<file path="src/rtl/shake_arbiter.sv">
// shake_arbiter
// Shares one keccak_top core between two requesters. A requester raises its
// req bit for the whole session. The arbiter grants the core to one requester
// and routes that requester's streams to the core without adding any latency.
// When the owner drops req, the arbiter spends one FLUSH cycle pulsing
// k_force_done, then returns to IDLE.
//
// Ports
//   clk           : single clock, rising edge
//   rst           : asynchronous reset, active low
//   req[1:0]      : per-requester session request
//   gnt[1:0]      : one-hot grant, asserted only while BUSY
//   r_din         : requester input words, requester i at [i*WIN +: WIN]
//   r_din_valid   : per-requester input valid
//   r_din_ready   : per-requester input ready (owner only)
//   r_dout        : core output word, shared; qualified by r_dout_valid
//   r_dout_valid  : per-requester output valid (owner only)
//   r_dout_ready  : per-requester output ready
//   k_din/_valid  : word and valid to the core
//   k_din_ready   : core input ready
//   k_dout/_valid : word and valid from the core
//   k_dout_ready  : ready to the core
//   k_force_done  : single-cycle flush pulse to the core
module shake_arbiter #(
    parameter int WIN  = 32,
    parameter int WOUT = 32
) (
    input  logic              clk,
    input  logic              rst,
    input  logic [1:0]        req,
    output logic [1:0]        gnt,
    input  logic [2*WIN-1:0]  r_din,
    input  logic [1:0]        r_din_valid,
    output logic [1:0]        r_din_ready,
    output logic [WOUT-1:0]   r_dout,
    output logic [1:0]        r_dout_valid,
    input  logic [1:0]        r_dout_ready,
    output logic [WIN-1:0]    k_din,
    output logic              k_din_valid,
    input  logic              k_din_ready,
    input  logic [WOUT-1:0]   k_dout,
    input  logic              k_dout_valid,
    output logic              k_dout_ready,
    output logic              k_force_done
);

    typedef enum logic [1:0] {
        IDLE  = 2'd0,
        BUSY  = 2'd1,
        FLUSH = 2'd2
    } state_t;

    state_t state_q, state_d;
    logic   sel_q, sel_d;
    logic   last_q, last_d;

    logic       busy;
    logic [1:0] owner_mask;

    // last resets to 1 so the first contended grant after reset goes to requester 0.
    always_ff @(posedge clk or negedge rst) begin
        if (!rst) begin
            state_q <= IDLE;
            sel_q   <= 1'b0;
            last_q  <= 1'b1;
        end else begin
            state_q <= state_d;
            sel_q   <= sel_d;
            last_q  <= last_d;
        end
    end

    always_comb begin
        state_d = state_q;
        sel_d   = sel_q;
        last_d  = last_q;
        unique case (state_q)
            IDLE: begin
                if (req != 2'b00) begin
                    // Both requesting: round-robin against the previous owner.
                    if (req == 2'b11) begin
                        sel_d = ~last_q;
                    end else begin
                        sel_d = req[1];
                    end
                    // last tracks the owner from the moment BUSY is entered.
                    last_d  = sel_d;
                    state_d = BUSY;
                end
            end
            BUSY: begin
                // The owner's last handshake completes combinationally in this
                // cycle; only the next-state changes.
                if (!req[sel_q]) begin
                    state_d = FLUSH;
                end
            end
            FLUSH: begin
                state_d = IDLE;
            end
            default: begin
                state_d = IDLE;
            end
        endcase
    end

    assign busy       = (state_q == BUSY);
    assign owner_mask = sel_q ? 2'b10 : 2'b01;

    // Combinational routing; every handshake qualifier is gated by busy so the
    // core and the non-owner see nothing outside a session.
    always_comb begin
        gnt          = busy ? owner_mask : 2'b00;
        k_din        = sel_q ? r_din[2*WIN-1:WIN] : r_din[WIN-1:0];
        k_din_valid  = busy & r_din_valid[sel_q];
        r_din_ready  = (busy & k_din_ready) ? owner_mask : 2'b00;
        r_dout       = k_dout;
        r_dout_valid = (busy & k_dout_valid) ? owner_mask : 2'b00;
        k_dout_ready = busy & r_dout_ready[sel_q];
        k_force_done = (state_q == FLUSH);
    end

endmodule

</file>
<file path="config.mk">
export PLATFORM = ihp-sg13g2
export DESIGN_NAME = shake_arbiter
export DESIGN_NICKNAME = d
export VERILOG_FILES = /design/src/rtl/shake_arbiter.sv
export SDC_FILE = /design/constraint.sdc
export NUM_CORES = 1
export LEC_CHECK = 0
export ABC_CLOCK_PERIOD_IN_PS = 1750
export BUFFER_PORTS_ARGS = -buffer_cell sg13g2_buf_2
export CAP_MARGIN = 20
export CORE_UTILIZATION = 30
export CTS_BUF_LIST = sg13g2_buf_16
export CTS_CLUSTER_SIZE = 5
export DETAILED_ROUTE_END_ITERATION = 16
export PLACE_DENSITY_LB_ADDON = 0.2
export SYNTH_ARGS = -nofsm -noshare
export SYNTH_HDL_FRONTEND = slang
export SYNTH_SLANG_ARGS = --single-unit
</file>
<file path="constraint.sdc">
create_clock -name clk -period 1.75 [get_ports clk]
set_input_delay 0.0875 -clock clk [delete_from_list [all_inputs] [get_ports clk]]
set_output_delay 0.0875 -clock clk [all_outputs]
set_load 0.005 [all_outputs]
</file>
Yosys cells after proc, flatten, opt, wreduce, memory -nomap -nowiden:

Cells that the tools add are included.

* register bits after elaboration: 4
* word-level logic and storage cells: 33

* $lt $le $gt $ge: 1
* equal/unequal tests: 5
* muxes and demuxes: 15
* bitwise gates (word level): 5
* reductions and logical operators: 4

Operators with widths (number)
* 32-bit two-way mux: 1
* 2-bit two-way mux: 6
* 1-bit two-way mux: 7
* 1-bit bitwise AND: 4
* 2-bit equality test (second input constant): 2
* 2-bit != test (second input constant): 2
* 2-bit one-hot mux with 2 select lines: 1
* 2-bit AND reduction: 2
* 2-bit by 1-bit equality test with 1-bit output (second input constant): 1
* 2-bit zero test: 1
* 1-bit by 2-bit < comparator with 1-bit output (second input constant): 1
* 2-bit nonzero test: 1
* 1-bit inverter: 1

Logic depth before layout (Yosys ltp):

Gate-level depths: netlist of the first run.

* word-level depth: 4
* mapped depth: 4

Worst setup path after synthesis of the first run:

Ideal clock, no wire load.

* kind: register -> output
* from: register sel_q
* to: output k_din[13]
* arrival time: 574 ps
* data required time: 1662 ps
* slack: 1089 ps
* cell stages (with the launch flop): 4
* path buffers: 2
* cell sequence: dfrbpq_1 > buf_16 > buf_16 > mux2_1

* cells in the longest elaborated chain, start to end: 1

Ends and longest elaborated chain
* start: declaration: RTL line 54 `logic sel_q, sel_d;`
* start signal: assignment: RTL line 68 `sel_q <= sel_d;`
* 32-bit two-way mux: RTL line 114 `k_din = sel_q ? r_din[2*WIN-1:WIN] : r_din[WIN-1:0];`
* end: declaration: RTL line 38 `output logic [WIN-1:0] k_din,`

No other way between the ends.

Worst setup path after layout of the first run:

* from: register sel_q
* to: output k_din[26]

The elaborated chain is that of the path after synthesis.

==> results by group, run 1 <==
Status
  • Status: finished, final reports clean

Detailed routing
  • DRT Pass-1 Iters: 4
  • Initial DRC count: 51
  • WL per Instance: 27.6 µm
  • DR DRC count: 0
  • ANT nets after route: 0
  • DR vias: 879
  • Drt via density: 4.70
  • Routed WL: 5160 µm

Worst setup path
  • Critical R2R Capture: state_q[1]$_DFFE_PN0P_
  • Critical path class: reg2out
  • CP startpoint kind: register
  • R2R depth: 4
  • Worst setup startpoint: sel_q$_DFFE_PN0P_
  • Most used cell, CP: buf_1
  • Worst Setup End Kind: output pin
  • R2R Path Start: sel_q$_DFFE_PN0P_
  • R2R Setup Slk: 0.87 ns
  • Worst-path fanout max: 8
  • WP data arrival: 1.01 ns
  • Crit-path max cell delay: 0.23 ns
  • Slowest-stage cell, CP: buf_1
  • Worst Path Required: 1.66 ns
  • Worst path cell trace: buf_1 > buf_1 > mux2_1 > buf_2

Place
  • Post-DP HPWL: 4740 µm
  • Final GP Congestion: 0.609
  • Port Buffer Count: 114
  • Placed Area: 2110 µm²

Final layout
  • Filler cells: 261
  • Share of layout cells above drive strength 1: 64.2%
  • Multi-input combinational cell area: 829 µm²
  • Ant diodes: 0
  • Seq. cell area: 196 µm²
  • Cell area after layout: 2250 µm²
  • Final nets: 295
  • P&R area growth vs syn: 57.6%

Global routing
  • First-pass GRT wire length: 7130 µm
  • Total GRT Usage: 6.28%
  • Largest net degree at the start of global routing: 9
  • Antenna violations before repair: 0
  • Grt total ovfl: 0
  • Vias in the first global route: 975

Logic synthesis
  • Synthesized flop and latch total: 4
  • Count of warnings emitted by yosys: 1
  • Mapped Nets: 206
  • Synth cell count leaders: 34 x mux2_1, 32 x buf_1, 7 x nand2_1
  • Ys flop type: dfrbpq_1
  • Yosys cell types: 15
  • Yosys top cell area share: 43.2%
  • Synth Instances: 100
  • Mapped Area: 1430 µm²
  • Yosys top cell by area: mux2_1
  • Sequential area share after synthesis: 13.7%
  • Syn Area/Cell: 14.3 µm²
  • Count leader, synth: mux2_1
  • Largest cells by area after synthesis: mux2_1 43%, buf_1 16%, dfrbpq_1 14%

Timing
  • Final hold vios: 0
  • Fin crit share: 62.5%
  • Fmax: 914 MHz
  • Slew Limit Fails: 0
  • Max-fanout violation count: 0
  • Clock skew: 0.000247 ns
  • Final setup TNS: 0 ns
  • Relative slew slack: 91.4%
  • RSZ-0062 raised after global routing: no
  • Final setup viols: 0
  • Post-layout minimum cycle time: 1.09 ns
  • Worst-Margin Slew: 0.217 ns

Die
  • Die height: 104 µm
  • Core box area: 4410 µm²
  • Initial Utilization: 32.4%
  • Die area: 10,800 µm²
  • Rows: 17
  • Tap cells: 0
  • Ports: 179
  • Die Wd: 104 µm

Clock network
  • Cts repair resizes: 0
  • Worst-skew pair later-pin latency: 0.11 ns
  • Root Buffer: buf_16
  • Maximum clock path buffer count: 2
  • CTS Hold Buffers Added: 0
  • CTS tree: done
  • Post-CTS Setup Inserts: 0
  • Clock sinks: 4
  • Clock transition at the registers of the reported paths: 0.02 ns
  • H-tree depth: 1
  • CTS buffer count: 3

Pwr
  • Leakage: 156 nW
  • Worst VDD drop: 2710 µV
  • P per Cell Area: 566 nW/µm²

Run
  • Max capacitance violation total: 0

Hold path
  • Hold crit path type: in2async
flip-flops by register name, indices dropped and copies added, names as in the netlist:
name,cells
last_q,1
state_q,2
sel_q,1
layer usage:
metal,wire length (µm),part of all wire [%],GRT usage (%),vias up
Metal1,-,-,-,481
Metal2,2400,47,13.5,370
Metal3,2670,52,11.3,28
Metal4,87,1.7,0.676,0
Metal5,0,0,0,-
worst max-delay path by stage:
stage / end
after detailed placement: k_din[24]
after global routing: k_din[25]
after CTS: k_din[24]
after global placement: k_din[26]
final: k_din[26]
after floorplan: k_din[13]
through the flow:
step                      hold slack (ns)  cells  utilization [%]  power, W  worst slack [ns]
after global routing                0.175    187             51.0   0.00135             0.559
after global placement              0.175    184             47.9  0.000977             0.798
after floorplan                     0.185    100                -  0.000827              1.09
final                               0.166    187             51.0   0.00127             0.655
after CTS                           0.165    187             51.0   0.00129             0.630
after detailed placement            0.175    184             47.9  0.000992             0.752
cells by family after synthesis:
kind of cell           Yosys count  synth area share (%)
AO/OA/AOI/OAI                    4                  2.67
buffers and inverters           38                  28.2
flip-flops                       4                  13.7
multiplexers                    34                  43.2
AND/OR/NAND/NOR                 20                  12.2
critical path: cells and delay by family, from the launching register on:
| kind | cells | cell delay [ns] |
|---|---|---|
| buf+inv | 3 | 0.48 |
| mux | 1 | 0.21 |
| flops | 1 | 0.20 |
power by group:
part,total [W],switching [W],internal (W)
sequential,0.000212,0.0000258,0.000186
combinational,0.000771,0.000302,0.000469
clock,0.000292,0.0000434,0.000248
total,0.00127,0.000372,0.000903
layout make-up:
cell class	instances	share of cell area, %
timing repair buffer	120	47.9
multi-input combinational	58	36.9
sequential	4	8.71
clock buffer	3	6.05
inverter	2	0.484
cells in the final DEF (no fill, tap or decap):
cell,synthesis,final
a21oi_1,3,3
a22oi_1,1,1
and2_1,5,5
buf_1,32,6
buf_16,3,3
buf_2,0,114
dfrbpq_1,4,4
inv_1,2,2
mux2_1,34,34
nand2_1,7,7
nand2b_2,1,1
nor2_1,2,2
nor2_2,2,2
nor2b_1,1,1
nor3_1,2,2
(Power assumes the default switching activity.)
==> inputs of run 2 (changes only) <==
ABC_CLOCK_PERIOD_IN_PS = 900   (was 1750)
CORE_UTILIZATION = 25   (was 30)
clock period = 0.9 ns   (was 1.75 ns; I/O delays follow)
==> results by group, run 2 (synthesis gave the netlist of run 1 again) <==
Pwr
  • P per Cell Area: 1140 nW/µm² (was 566 nW/µm²)
  • Internal Pwr Total: 0.00192 W (was 0.000903 W)
  • Combinational fraction of design power: 62.5% (was 60.5%)
  • Leakage: 213 nW (was 156 nW)
  • Net switching power: 0.000744 W (was 0.000372 W)
  • Flop pwr share: 16.2% (was 16.6%)
  • Sw frac: 27.9% (was 29.2%)
  • Clock network fraction of design power: 21.3% (was 22.9%)
  • Worst VDD drop: 13,000 µV (was 2710 µV)

Clock network
  • CTS buffer count: 3 (unchanged)
  • CTS tree: done (unchanged)
  • CTS Hold Buffers Added: 0 (unchanged)
  • Maximum clock path buffer count: 2 (unchanged)
  • H-tree depth: 1 (unchanged)
  • Root Buffer: buf_16 (unchanged)
  • Clock sinks: 4 (unchanged)
  • Clock transition at the registers of the reported paths: 0.02 ns (about the same)
  • Worst-skew pair later-pin latency: 0.11 ns (about the same)

Status
  • Status: finished, final reports clean (unchanged)

Hold path
  • Hold Crit Start: k_dout[15]
  • Hold crit path type: in2out (was in2async)
  • Hold EP: r_dout[15]
  • Hold depth: 0

Global routing
  • Largest net degree at the start of global routing: 9 (unchanged)
  • Antenna violations before repair: 0 (unchanged)
  • Vias in the first global route: 1,003 (was 975)
  • Grt total ovfl: 0 (unchanged)
  • First-pass GRT wire length: 8490 µm (was 7130 µm)
  • Total GRT Usage: 6.51% (was 6.28%)

Die
  • Rows: 19 (was 17)
  • Tap cells: 0 (unchanged)
  • Initial Utilization: 26.6% (was 32.4%)
  • Die area: 12,200 µm² (was 10,800 µm²)
  • Die height: 111 µm (was 104 µm)
  • Die Wd: 111 µm (was 104 µm)
  • Ports: 179 (unchanged)
  • Core box area: 5380 µm² (was 4410 µm²)

Timing
  • Clock skew: 0.0000265 ns (was 0.000247 ns)
  • Slew Limit Fails: 0 (unchanged)
  • Final setup TNS: 0 ns (unchanged)
  • Final setup viols: 0 (unchanged)
  • Fin crit share: 93.4%
  • Post-layout minimum cycle time: 0.841 ns
  • Relative slew slack: 96.0% (was 91.4%)
  • Final hold vios: 0 (unchanged)
  • RSZ-0062 raised after global routing: no (unchanged)
  • Fmax: 1190 MHz
  • Max-fanout violation count: 0 (unchanged)
  • Worst-Margin Slew: 0.101 ns (was 0.217 ns)

Final layout
  • Reg with most FFs: state_q (unchanged)
  • Final core utilization: 43.3% (was 51.0%)
  • Most frequent cells in the layout: 116 x buf_2, 34 x mux2_1, 7 x nand2_1 (was 114 x buf_2, 34 x mux2_1, 7 x nand2_1)
  • P&R area growth vs syn: 63.0% (was 57.6%)
  • Max reg flops: 2 (unchanged)
  • Largest regs: state_q x2, last_q x1, sel_q x1 (unchanged)
  • Most common cell after layout, fill and taps aside: buf_2 (unchanged)
  • Share of layout cells above drive strength 1: 67.6% (was 64.2%)
  • Ant diodes: 0 (unchanged)
  • Final nets: 296 (was 295)
  • Cell area after layout: 2330 µm² (was 2250 µm²)

Detailed routing
  • Routed WL: 6160 µm (was 5160 µm)
  • DR vias: 922 (was 879)
  • DRT Pass-1 Iters: 4 (unchanged)
  • DR DRC count: 0 (unchanged)
  • ANT nets after route: 0 (unchanged)
  • Drt via density: 4.90 (was 4.70)
  • Initial DRC count: 23 (was 51)
  • WL per Instance: 32.8 µm (was 27.6 µm)

Worst setup path
  • Worst-path fanout max: 7 (was 8)
  • Slowest-stage cell, CP: dfrbpq_2 (was buf_1)
  • CP startpoint kind: register (unchanged)
  • Crit-path max cell delay: 0.23 ns (about the same)
  • Worst Path Required: 0.85 ns (was 1.66 ns)
  • Worst Setup End Kind: output pin (unchanged)
  • Worst path cell trace: buf_8 > buf_2 > mux2_1 > buf_2 (was buf_1 > buf_1 > mux2_1 > buf_2)
  • Critical path class: reg2out (unchanged)
  • WP data arrival: 0.80 ns (was 1.01 ns)
  • Most used cell, CP: buf_2 (was buf_1)
  • R2R Path Start: state_q[0]$_DFFE_PN0P_ (was sel_q$_DFFE_PN0P_)
  • Critical R2R Capture: last_q$_DFFE_PN1P_ (was state_q[1]$_DFFE_PN0P_)
  • R2R depth: 3 (was 4)
  • R2R Setup Slk: 0.28 ns (was 0.87 ns)

Run
  • Max capacitance violation total: 0 (unchanged)

Place
  • Placed Area: 2180 µm² (was 2110 µm²)
  • Port Buffer Count: 114 (unchanged)
  • Post-DP HPWL: 5830 µm (was 4740 µm)
  • Final GP Congestion: 0.608 (was 0.609)
==> run 2: changes by cell type in the layout (fill, tap and decap cells not counted), sizes merged <==
cell  before  now
buf      123  124
==> run 2: what timing repair did <==
item	4_1_cts	5_1_grt
resized for setup	1	0
setup buffers	0	1
pin swaps	0	1
setup endpoints to repair	16	2
==> run 2: metal layers <==
metal / up-vias / wire length (µm) / track usage (%)
Metal5: - / 0 / 0
Metal4: 0 / 45 / 0.197
Metal3: 12 / 2930 / 11.1
Metal2: 426 / 3190 / 15.3
Metal1: 484 / - / -
==> run 2: layout make-up <==
type | count | area, µm²
flip-flops and latches | 4 | 198
inverters | 2 | 10.9
multi-input cells | 58 | 829
clock buffers | 3 | 136
fillers | 337 | 3050
repair buffers | 121 | 1150
==> run 2: how the worst max path moves through the flow <==
stage,startpoint,endpoint,slack (ns),cells after the start
floorplan,sel_q$_DFFE_PN0P_,state_q[1]$_DFFE_PN0P_,0.24,3
detailed placement,sel_q$_DFFE_PN0P_,k_din[10],0.10,4
global route,sel_q$_DFFE_PN0P_,r_din_ready[1],0.009,5
finish,sel_q$_DFFE_PN0P_,k_din[10],0.06,4
global placement,sel_q$_DFFE_PN0P_,k_din[12],0.14,4
CTS,sel_q$_DFFE_PN0P_,k_din[10],0.05,4
==> run 2: critical path, delay by kind of cell (launching register included) <==
family   cells  cell delay [ns]
buf+inv      3             0.29
mux          1             0.17
flops        1             0.23
==> run 2: stage by stage <==
step | worst slack, ns | instances | hold slack (ns) | total power (W)
finish | 0.0593 | 188 | 0.0900 | 0.00266
global route | 0.00870 | 188 | 0.0901 | 0.00282
CTS | 0.0457 | 187 | 0.0900 | 0.00268
detailed placement | 0.104 | 184 | 0.0900 | 0.00210
global placement | 0.137 | 184 | 0.0900 | 0.00208
floorplan | 0.240 | 100 | 0.142 | 0.00161
==> run 2: power by group through the flow <==
stage               sequential, W  combinational (W)  clock, W
floorplan                0.000413            0.00119         0
CTS                      0.000435            0.00167  0.000573
detailed placement       0.000434            0.00166         0
global placement         0.000427            0.00165         0
finish                   0.000432            0.00167  0.000567
global route             0.000445            0.00179  0.000582
==> inputs of run 3 (changes only) <==
BUFFER_PORTS_ARGS = default   (was -buffer_cell sg13g2_buf_2)
CORE_AREA = 18 18 81 84   (was default)
CORE_UTILIZATION = default   (was 25)
DIE_AREA = 0 0 99 102   (was default)
DONT_BUFFER_PORTS = 1   (was default)
SETUP_SLACK_MARGIN = 0.15   (was default)
==> results by group, run 3 (synthesis gave the netlist of run 1 again) <==
Pwr
  • Worst VDD drop: 5590 µV (was 13,000 µV)
  • Leakage: 175 nW (was 213 nW)
  • P per Cell Area: 1730 nW/µm² (was 1140 nW/µm²)

Worst setup path
  • CP startpoint kind: register (unchanged)
  • R2R Path Start: sel_q$_DFFE_PN0P_ (was state_q[0]$_DFFE_PN0P_)
  • Worst Path Required: 0.85 ns (about the same)
  • Slowest-stage cell, CP: dfrbpq_2 (unchanged)
  • Most used cell, CP: buf_16 (was buf_2)
  • Critical path class: reg2out (unchanged)
  • Worst-path fanout max: 8 (was 7)
  • Worst path cell trace: buf_8 > buf_16 > buf_16 > mux2_1 (was buf_8 > buf_2 > mux2_1 > buf_2)
  • Critical R2R Capture: state_q[1]$_DFFE_PN0P_ (was last_q$_DFFE_PN1P_)
  • Worst Setup End Kind: output pin (unchanged)
  • WP data arrival: 0.70 ns (was 0.80 ns)
  • R2R Setup Slk: 0.24 ns (was 0.28 ns)
  • R2R depth: 4 (was 3)
  • Crit-path max cell delay: 0.19 ns (was 0.23 ns)

Global routing
  • Grt total ovfl: 0 (unchanged)
  • Vias in the first global route: 662 (was 1,003)
  • Largest net degree at the start of global routing: 9 (unchanged)
  • Antenna violations before repair: 0 (unchanged)
  • First-pass GRT wire length: 6220 µm (was 8490 µm)
  • Total GRT Usage: 6.15% (was 6.51%)

Timing
  • Relative slew slack: 95.6% (was 96.0%)
  • Slew Limit Fails: 0 (unchanged)
  • Fmax: 1340 MHz (was 1190 MHz)
  • Max-fanout violation count: 0 (unchanged)
  • Final hold vios: 0 (unchanged)
  • Fin crit share: 82.9% (was 93.4%)
  • Post-layout minimum cycle time: 0.746 ns (was 0.841 ns)
  • Final setup viols: 0 (unchanged)
  • Clock skew: 0.000779 ns (was 0.0000265 ns)
  • Final setup TNS: 0 ns (unchanged)
  • Worst-Margin Slew: 0.111 ns (was 0.101 ns)
  • RSZ-0062 raised after global routing: yes (was no)

Final layout
  • Most frequent cells in the layout: 34 x mux2_1, 7 x nand2_1, 5 x and2_1, 5 x buf_16, 3 x dfrbpq_1 (was 116 x buf_2, 34 x mux2_1, 7 x nand2_1)
  • Non-Filler Instances: 77 (was 188)
  • P&R area growth vs syn: -2.92% (was 63.0%)
  • Cell area after layout: 1390 µm² (was 2330 µm²)
  • Reg with most FFs: state_q (unchanged)
  • Ant diodes: 0 (unchanged)
  • Filler cells: 261 (was 337)
  • Share of layout cells above drive strength 1: 23.4% (was 67.6%)
  • Most common cell after layout, fill and taps aside: mux2_1 (was buf_2)
  • Max reg flops: 2 (unchanged)
  • Final nets: 185 (was 296)
  • Largest regs: state_q x2, last_q x1, sel_q x1 (unchanged)

Place
  • Placed Area: 1120 µm² (was 2180 µm²)
  • Port Buffer Count: 0 (was 114)
  • Post-DP HPWL: 4160 µm (was 5830 µm)
  • Final GP Congestion: 0.684 (was 0.608)
  • Placed Instances: 71 (was 184)

Die
  • Die Wd: 99 µm (was 111 µm)
  • Die area: 10,100 µm² (was 12,200 µm²)
  • Rows: 17 (was 19)
  • Core box area: 4010 µm² (was 5380 µm²)
  • Tap cells: 0 (unchanged)
  • Initial Utilization: 35.6% (was 26.6%)
  • Die height: 102 µm (was 111 µm)
  • Ports: 179 (unchanged)

Run
  • Max capacitance violation total: 0 (unchanged)

Clock network
  • Worst-skew pair later-pin latency: 0.12 ns (was 0.11 ns)
  • Clock sinks: 4 (unchanged)
  • Clock transition at the registers of the reported paths: 0.02 ns (about the same)
  • CTS Hold Buffers Added: 0 (unchanged)
  • Root Buffer: buf_16 (unchanged)
  • H-tree depth: 1 (unchanged)
  • Maximum clock path buffer count: 2 (unchanged)
  • CTS tree: done (unchanged)
  • CTS buffer count: 3 (unchanged)

Detailed routing
  • DRT Pass-1 Iters: 4 (unchanged)
  • Routed WL: 4620 µm (was 6160 µm)
  • Drt via density: 7.49 (was 4.90)
  • WL per Instance: 60.0 µm (was 32.8 µm)
  • DR vias: 577 (was 922)
  • DR DRC count: 0 (unchanged)
  • ANT nets after route: 0 (unchanged)
  • Initial DRC count: 19 (was 23)
  • Routed wl Metal3: 2590 µm (was 2930 µm)
  • Metal2 wire length: 1980 µm (was 3190 µm)
  • Metal4 Wirelength: 44 µm (was 45 µm)

Status
  • Status: finished, final reports clean (unchanged)

Hold path
  • Hold crit path type: in2async (was in2out)
-- run 3: through the flow --
| stage | utilization, % | worst slack [ns] | power [W] | hold slack (ns) |
|---|---|---|---|---|
| after floorplan | - | 0.240 | 0.00161 | 0.142 |
| after global placement | 28.0 | 0.157 | 0.00156 | 0.0900 |
| after detailed placement | 28.0 | 0.132 | 0.00157 | 0.0900 |
| after CTS | 34.1 | 0.137 | 0.00239 | 0.0233 |
| after global routing | 34.6 | 0.123 | 0.00253 | 0.0207 |
| final | 34.6 | 0.154 | 0.00239 | 0.0253 |
-- run 3: worst max-delay path, delay by kind of cell (launching register included) --
kind,cells,cell delay [ns]
buffers and inverters,3,0.22
flip-flops,1,0.19
multiplexers,1,0.17
-- run 3: worst max path at each step --
stage                                 start                endpoint  slack [ns]  cells after the start
after global routing      sel_q$_DFFE_PN0P_               k_din[16]        0.12                      4
after CTS                 sel_q$_DFFE_PN0P_               k_din[12]        0.14                      3
after global placement    sel_q$_DFFE_PN0P_               k_din[12]        0.16                      3
final                     sel_q$_DFFE_PN0P_               k_din[16]        0.15                      4
after floorplan           sel_q$_DFFE_PN0P_  state_q[1]$_DFFE_PN0P_        0.24                      3
after detailed placement  sel_q$_DFFE_PN0P_               k_din[12]        0.13                      3
-- run 3: where the power goes --
part	internal [W]	switching (W)	total (W)
sequential	0.000366	0.0000517	0.000417
clock	0.000483	0.0000951	0.000578
combinational	0.000858	0.000539	0.00140
total	0.00171	0.000686	0.00239
-- run 3: metal layers --
| layer | GRT usage, % | vias to the layer above | part of all wire (%) |
|---|---|---|---|
| Metal1 | - | 265 | - |
| Metal2 | 12.6 | 294 | 43 |
| Metal3 | 11.9 | 18 | 56 |
| Metal4 | 0.141 | 0 | 0.95 |
| Metal5 | 0 | - | 0 |
-- run 3: repair_timing --
action,in CTS,in global routing
resized for setup,11,5
pin swaps,2,4
endpoints found under the setup margin,27,27
setup buffers,3,0
gates cloned,0,0
-- run 3: layout make-up --
class | count | area (µm²) | area share, %
Timing Repair Buffer | 10 | 200 | 14.4
Inverter | 2 | 12.7 | 0.916
Clock buffer | 3 | 136 | 9.82
Multi-Input combinational cell | 58 | 840 | 60.6
Sequential cell | 4 | 198 | 14.3
